<file path="config.mk">
export PLATFORM = ihp-sg13g2
export DESIGN_NAME = cache_miss_controller
export DESIGN_NICKNAME = d
export VERILOG_FILES = /design/src/rtl/cache_pkg.sv /design/src/rtl/cache_latency_timer.sv /design/src/rtl/cache_miss_controller.sv
export SDC_FILE = /design/constraint.sdc
export NUM_CORES = 1
export LEC_CHECK = 0
export BUFFER_PORTS_ARGS = -buffer_cell sg13g2_buf_2
export CAP_MARGIN = 5
export CORE_UTILIZATION = 25
export DETAILED_ROUTE_END_ITERATION = 8
export HOLD_SLACK_MARGIN = 0.12
export SYNTH_ARGS = -nofsm -noshare
export SYNTH_HDL_FRONTEND = slang
export SYNTH_SLANG_ARGS = --single-unit
</file>
<file path="constraint.sdc">
create_clock -name clk -period 2.6 [get_ports clk]
set_input_delay 0.13 -clock clk [delete_from_list [all_inputs] [get_ports clk]]
set_output_delay 0.13 -clock clk [all_outputs]
set_load 0.01 [all_outputs]
</file>
<file path="src/rtl/cache_pkg.sv">
`default_nettype none
// ============================================================================
// Module      : cache_pkg
// Description : Shared types and helpers for the data-memory miss controller.
// Revision    : 1.0 - initial release
// ============================================================================
package cache_pkg;

    localparam int unsigned c_line_bytes = 16;
    localparam int unsigned c_l2_latency = 4;

    typedef enum logic [2:0] {
        IDLE      = 3'd0,
        L2_LOOKUP = 3'd1,
        MEM_WAIT  = 3'd2,
        L2_FILL   = 3'd3,
        L1_FILL   = 3'd4,
        WR_THRU   = 3'd5,
        DONE      = 3'd6
    } miss_state_e;

    // Clears the byte-offset bits; line_bytes must be a power of two.
    function automatic logic [63:0] line_align(input logic [63:0] addr,
                                               input int unsigned line_bytes);
        return addr & ~(64'(line_bytes) - 64'd1);
    endfunction

endpackage
`default_nettype wire

</file>
<file path="src/rtl/cache_latency_timer.sv">
`default_nettype none
// ============================================================================
// Module      : cache_latency_timer
// Description : Loadable down-counter with zero flag for L2 lookup/write-through.
// Revision    : 1.0 - initial release
// ============================================================================
module cache_latency_timer
    import cache_pkg::*;
#(
    parameter int unsigned CNT_W = 3
) (
    input  logic             clk,
    input  logic             rst_n,
    input  logic             load,
    input  logic [CNT_W-1:0] load_val,
    input  logic             dec,
    output logic             zero
);

    logic [CNT_W-1:0] r_cnt;

    always_ff @(posedge clk or negedge rst_n) begin
        if (!rst_n) begin
            r_cnt <= '0;
        end else if (load) begin
            r_cnt <= load_val;
        end else if (dec && (r_cnt != '0)) begin
            r_cnt <= r_cnt - 1'b1;
        end
    end

    assign zero = (r_cnt == '0);

endmodule
`default_nettype wire

</file>
<file path="src/rtl/cache_miss_controller.sv">
`default_nettype none
// ============================================================================
// Module      : cache_miss_controller
// Description : Miss-handling FSM between the M-stage port, L1/L2 and memory.
//               Optional perf counters enabled by defining CACHE_PERF_CNT_EN.
// Revision    : 1.0 - initial release
// ============================================================================
module cache_miss_controller
    import cache_pkg::*;
#(
    parameter int unsigned ADDR_W     = 32,
    parameter int unsigned LINE_BYTES = c_line_bytes,
    parameter int unsigned L2_LATENCY = c_l2_latency
) (
    input  logic              clk,
    input  logic              rst_n,
    input  logic              req_valid,
    input  logic              req_write,
    input  logic [ADDR_W-1:0] req_addr,
    input  logic              l1_hit,
    input  logic              l2_hit,
    output logic              mem_req,
    output logic [ADDR_W-1:0] mem_addr,
    input  logic              mem_ack,
    output logic              l2_fill_en,
    output logic              l1_fill_en,
    output logic [ADDR_W-1:0] fill_addr,
    output logic              mem_stall,
    output logic              l1_miss,
    output logic              l2_miss,
    output logic              cache_busy,
    output logic [31:0]       perf_l1_miss_cnt,
    output logic [31:0]       perf_l2_miss_cnt,
    output logic [31:0]       perf_stall_cnt
);

    localparam int unsigned c_cnt_w = $clog2(L2_LATENCY + 1);

    miss_state_e       r_state;
    miss_state_e       w_next_state;
    logic [ADDR_W-1:0] r_addr_q;
    logic              w_timer_load;
    logic              w_timer_dec;
    logic              w_timer_zero;
    logic              w_idle_req;
    logic [ADDR_W-1:0] w_line_addr;

    // IDLE outputs follow the request combinationally; gating with rst_n keeps
    // every stall cause low while reset is asserted.
    assign w_idle_req   = (r_state == IDLE) && req_valid && rst_n;
    assign w_timer_load = w_idle_req && (req_write || !l1_hit);
    assign w_timer_dec  = (r_state == L2_LOOKUP) || (r_state == WR_THRU);

    cache_latency_timer #(
        .CNT_W (c_cnt_w)
    ) u_timer (
        .clk      (clk),
        .rst_n    (rst_n),
        .load     (w_timer_load),
        .load_val (c_cnt_w'(L2_LATENCY - 1)),
        .dec      (w_timer_dec),
        .zero     (w_timer_zero)
    );

    always_ff @(posedge clk or negedge rst_n) begin
        if (!rst_n) begin
            r_state  <= IDLE;
            r_addr_q <= '0;
        end else begin
            r_state <= w_next_state;
            if (w_timer_load) begin
                r_addr_q <= req_addr;
            end
        end
    end

    always_comb begin
        w_next_state = r_state;
        mem_req      = 1'b0;
        l2_fill_en   = 1'b0;
        l1_fill_en   = 1'b0;
        l1_miss      = 1'b0;
        l2_miss      = 1'b0;
        cache_busy   = 1'b0;
        case (r_state)
            IDLE: begin
                if (w_idle_req) begin
                    if (req_write) begin
                        cache_busy   = 1'b1;
                        w_next_state = WR_THRU;
                    end else if (!l1_hit) begin
                        l1_miss      = 1'b1;
                        w_next_state = L2_LOOKUP;
                    end
                end
            end
            L2_LOOKUP: begin
                l1_miss = 1'b1;
                if (w_timer_zero) begin
                    w_next_state = l2_hit ? L1_FILL : MEM_WAIT;
                end
            end
            MEM_WAIT: begin
                l2_miss = 1'b1;
                mem_req = 1'b1;
                if (mem_ack) begin
                    w_next_state = L2_FILL;
                end
            end
            L2_FILL: begin
                cache_busy   = 1'b1;
                l2_fill_en   = 1'b1;
                w_next_state = L1_FILL;
            end
            L1_FILL: begin
                cache_busy   = 1'b1;
                l1_fill_en   = 1'b1;
                w_next_state = DONE;
            end
            WR_THRU: begin
                cache_busy = 1'b1;
                if (w_timer_zero) begin
                    w_next_state = DONE;
                end
            end
            DONE: begin
                w_next_state = IDLE;
            end
            default: begin
                w_next_state = IDLE;
            end
        endcase
    end

    assign mem_stall   = l1_miss || l2_miss || cache_busy;
    assign w_line_addr = ADDR_W'(line_align(64'(r_addr_q), LINE_BYTES));
    assign mem_addr    = w_line_addr;
    assign fill_addr   = w_line_addr;

`ifdef CACHE_PERF_CNT_EN
    logic [31:0] r_perf_l1_miss_cnt;
    logic [31:0] r_perf_l2_miss_cnt;
    logic [31:0] r_perf_stall_cnt;

    always_ff @(posedge clk or negedge rst_n) begin
        if (!rst_n) begin
            r_perf_l1_miss_cnt <= '0;
            r_perf_l2_miss_cnt <= '0;
            r_perf_stall_cnt   <= '0;
        end else begin
            if ((r_state == IDLE) && (w_next_state == L2_LOOKUP)
                && (r_perf_l1_miss_cnt != '1)) begin
                r_perf_l1_miss_cnt <= r_perf_l1_miss_cnt + 32'd1;
            end
            if ((r_state == L2_LOOKUP) && (w_next_state == MEM_WAIT)
                && (r_perf_l2_miss_cnt != '1)) begin
                r_perf_l2_miss_cnt <= r_perf_l2_miss_cnt + 32'd1;
            end
            if (mem_stall && (r_perf_stall_cnt != '1)) begin
                r_perf_stall_cnt <= r_perf_stall_cnt + 32'd1;
            end
        end
    end

    assign perf_l1_miss_cnt = r_perf_l1_miss_cnt;
    assign perf_l2_miss_cnt = r_perf_l2_miss_cnt;
    assign perf_stall_cnt   = r_perf_stall_cnt;
`else
    assign perf_l1_miss_cnt = '0;
    assign perf_l2_miss_cnt = '0;
    assign perf_stall_cnt   = '0;
`endif

endmodule
`default_nettype wire

</file>
==> results by stage <==
Status:
- The flow ran to the end, and the final reports show no timing, DRC or antenna violations.

Layout:
- For this run, the share of the core covered by cells in the final layout is 34.6%.
- The net total in the final layout is 393.
- The most frequent standard cell in the layout excluding fill and tap cells is tielo.
- The area added between synthesis and finish is 33.9%.
- The finished layout holds 358 standard cells, fillers aside.
- The antenna diode count is 0.
- The post-route netlist has 30.7% of its cells at a drive strength greater than 1.
- Leaving out fill and tap cells, the most frequent cells in the layout are tielo, buf_2, dfrbpq_1.

Synthesis:
- The fraction of post-synthesis cell area in the top cell type by area is 45.6%.
- The sequential cell area fraction in the yosys report is 45.6%.
- The total standard cell area after synthesis is 3650 um2.
- After synthesis the netlist holds a flip-flop and latch count of 34.
- For this run, the number of Yosys warnings is 1.
- The cell count after synthesis came out at 242.
- In this run, distinct cell masters in the synthesized netlist total 25.
- A synthesized cell averages 15.1 um2.
- The cell type with the highest aggregate area in the netlist is dfrbpq_1.
- In the post-synthesis netlist, the biggest area contributors are dfrbpq_1, buf_1, mux2_1.

Critical path:
- Traced cell by cell, the critical path runs through or3_2 > nor2_2 > nand2_2 > buf_1 > buf_1 > mux2_1.
- The worst setup path is launched from a register.
- The data arrival at the endpoint of the critical path is 1.39 ns.
- The largest fanout on the critical path is 8.
- The startpoint-to-endpoint class of the critical path is register to register.
- The type of element capturing the critical path is a register.
- Among all stages on the critical path, the largest delay is contributed by dfrbpq_1.
- The origin of the worst setup path is r_state[2].
- The worst register-to-register path begins at r_state[2].
- The data required time at the worst endpoint is 2.70 ns.
- The largest single stage delay on the critical path is 0.23 ns.
- By instance count, the cell type seen most on the critical path is buf_1.

Timing:
- The max-fanout violation count is 0.
- At the pin with the least slew margin, the transition time is 0.229 ns.
- The number of setup violations in the final report is 0.
- For the final routed database, the setup TNS stands at 0 ns.
- Across the routed clock network, the largest skew measured is 0.00240 ns.
- The number of pins with negative max-slew slack in the final report was 0.
- Headroom to the max-slew limit came out at 90.9%.
- Setup repair after global routing left no endpoint under its margin.
- Based on the critical path, the design can be clocked at up to 777 MHz.
- The clock period minus worst slack is 1.29 ns.
- The total count of hold-check failures in the final report is 0.
- Of the available clock period, the critical path in the final layout requires 49.5%.
- The worst-case hold slack is 0.155 ns.

Floorplan:
- The number of standard-cell rows in the floorplan is 31.
- The die covers 24,300 um2.
- The height of the chip is 156 um.
- The region available for standard cell placement spans 14,100 um2.
- The die width is 156 um.
- 206 I/O pins were placed.
- For this floorplan the total number of well-tap instances is 0.
- The initial core utilization is 25.9%.

Clocking:
- Post-CTS repair changed the size of 0 cells.
- The number of H-tree branching levels is 3.
- The tree built by TritonCTS fans out to 34 sinks.
- The clock passes through at most 2 buffers.
- Clock latency on the worst-skew pair, taken at its later pin, is 0.22 ns.
- TritonCTS built the clock tree.
- In this run the clock root is driven by a buf_4.
- Clock-pin slew was measured on the worst setup and hold paths at 0.04 ns.
- The number of CTS-inserted buffers is 9.

Power:
- The analysis attributes to cell leakage a power of 611 nW.
- For this design the ratio of total power to cell area is 467 nW/um2.
- The worst-case IR drop observed on VDD is 3.74 mV.

Placed design:
- After detailed placement, the design holds a cell count of 315.
- The final RePlAce weighted congestion is 0.596.
- The number of buffers inserted by port buffering is 97.
- Once detailed placement completed, the half-perimeter wirelength came to 7710 um.

Global route:
- The total overflow left after global routing is 0.
- The number of global-route vias before repair is 1,690.
- For this run, the total global-route usage over all layers was measured as 5.12%.
- The first global-routing pass estimated 13,500 um of wire.
- Entering global routing, the biggest net connects 9 pins.
- The number of antenna violations at the first check in global routing is 0.

Route:
- The residual antenna-violating net count after detailed routing is 0.
- The total length of routed wires is 9880 um.
- The DRC violation count after routing is 0.
- After detailed routing, the average wire length per cell comes to 27.6 um.
- Before antenna repair, the detailed router went through 4 iterations.
- The Metal4 wire length is 124 um.
- The number of DRC markers in iteration 0 is 50.
- The detailed-routed wire length on Metal3 is 4990 um.
- In the final routing, the length of wire on Metal2 measures 4760 um.
- Across all layers, the routed design uses 1,524 vias.
- The number of vias per cell after detailed routing is 4.26.

Min path:
- In this run the most critical hold path is launched from l1_hit.
- The classification of the worst-slack hold path is primary input to register.

Flow run:
- The tool flagged a number of max-cap violations equal to 0.
==> where the power goes <==
part	switching, mW	internal, mW
Combinational	0.415	0.435
Clock	0.122	0.133
Sequential	0.126	1.05
Total	0.663	1.62
==> timing repair <==
action	in CTS	in global routing
hold buffers	28	0
endpoints found under the hold margin	28	0
setup endpoints to repair	0	0
setup buffers	0	0
==> state kept, by name, indices dropped and copies added, names as in the netlist <==
signal	flops
r_addr_q	28
r_state	3
u_timer.r_cnt	3
==> worst paths after layout <==
path,cells past startpoint,endpoint,slack [ns]
worst max-delay path,6,r_addr_q[14],1.31
worst min-delay path,3,u_timer.r_cnt[2],0.15
worst max register to register,6,r_addr_q[14],1.31
worst min register to register,2,u_timer.r_cnt[2],0.29
max in group asynchronous,3,r_addr_q[12],1.96
min in group asynchronous,1,r_addr_q[22],0.16
==> synthesized netlist by cell type <==
cell,n
a21o_1,1
a21oi_1,4
a221oi_1,1
and2_1,1
and3_1,1
buf_1,133
buf_16,1
buf_8,3
dfrbpq_1,34
inv_1,4
mux2_1,28
nand2_1,5
nand2_2,1
nand2b_1,4
nand3_1,2
nand3b_1,1
nor2_1,2
nor2_2,1
nor3_1,4
o21ai_1,6
or2_1,1
or3_1,1
or3_2,1
or4_2,1
tielo,1
==> stage by stage <==
step	instance area, um2	worst slack [ns]	power, mW
2_1_floorplan	4400	1.60	1.68
3_3_place_gp	4270	1.33	1.97
3_5_place_dp	4270	1.28	1.99
4_1_cts	4890	1.28	2.28
5_1_grt	4890	1.21	2.41
6_report	4890	1.31	2.28
==> layout make-up <==
cell class	instances	area (um2)
flip-flops and latches	34	1670
clock buffers	9	131
tie cells	104	755
inverters	4	21.8
clock inverters	6	32.7
fillers	894	9230
multi-input cells	66	876
repair buffers	135	1410
==> worst max-delay path: cells and delay by family, from the launching register on <==
kind                   cells  cell delay, ns
flip-flops                 1            0.23
buffers and inverters      2            0.41
multiplexers               1            0.18
AND/OR/NAND/NOR            3            0.36
==> routing by layer <==
layer / part of all wire, % / GRT usage, % / vias to the layer above
Metal5: 0 / 0 / -
Metal4: 1.3 / 0.169 / 0
Metal3: 51 / 8.81 / 18
Metal2: 48 / 11.8 / 705
Metal1: - / - / 801
==> logic make-up after synthesis <==
group	after synthesis	synth area share (%)
buf+inv	141	30.2
compound gates	12	3.23
mux	28	13.9
flops	34	45.6
simple gates	26	6.86
other cells	1	0.199
No activity file was read; power rests on OpenSTA's default activity.
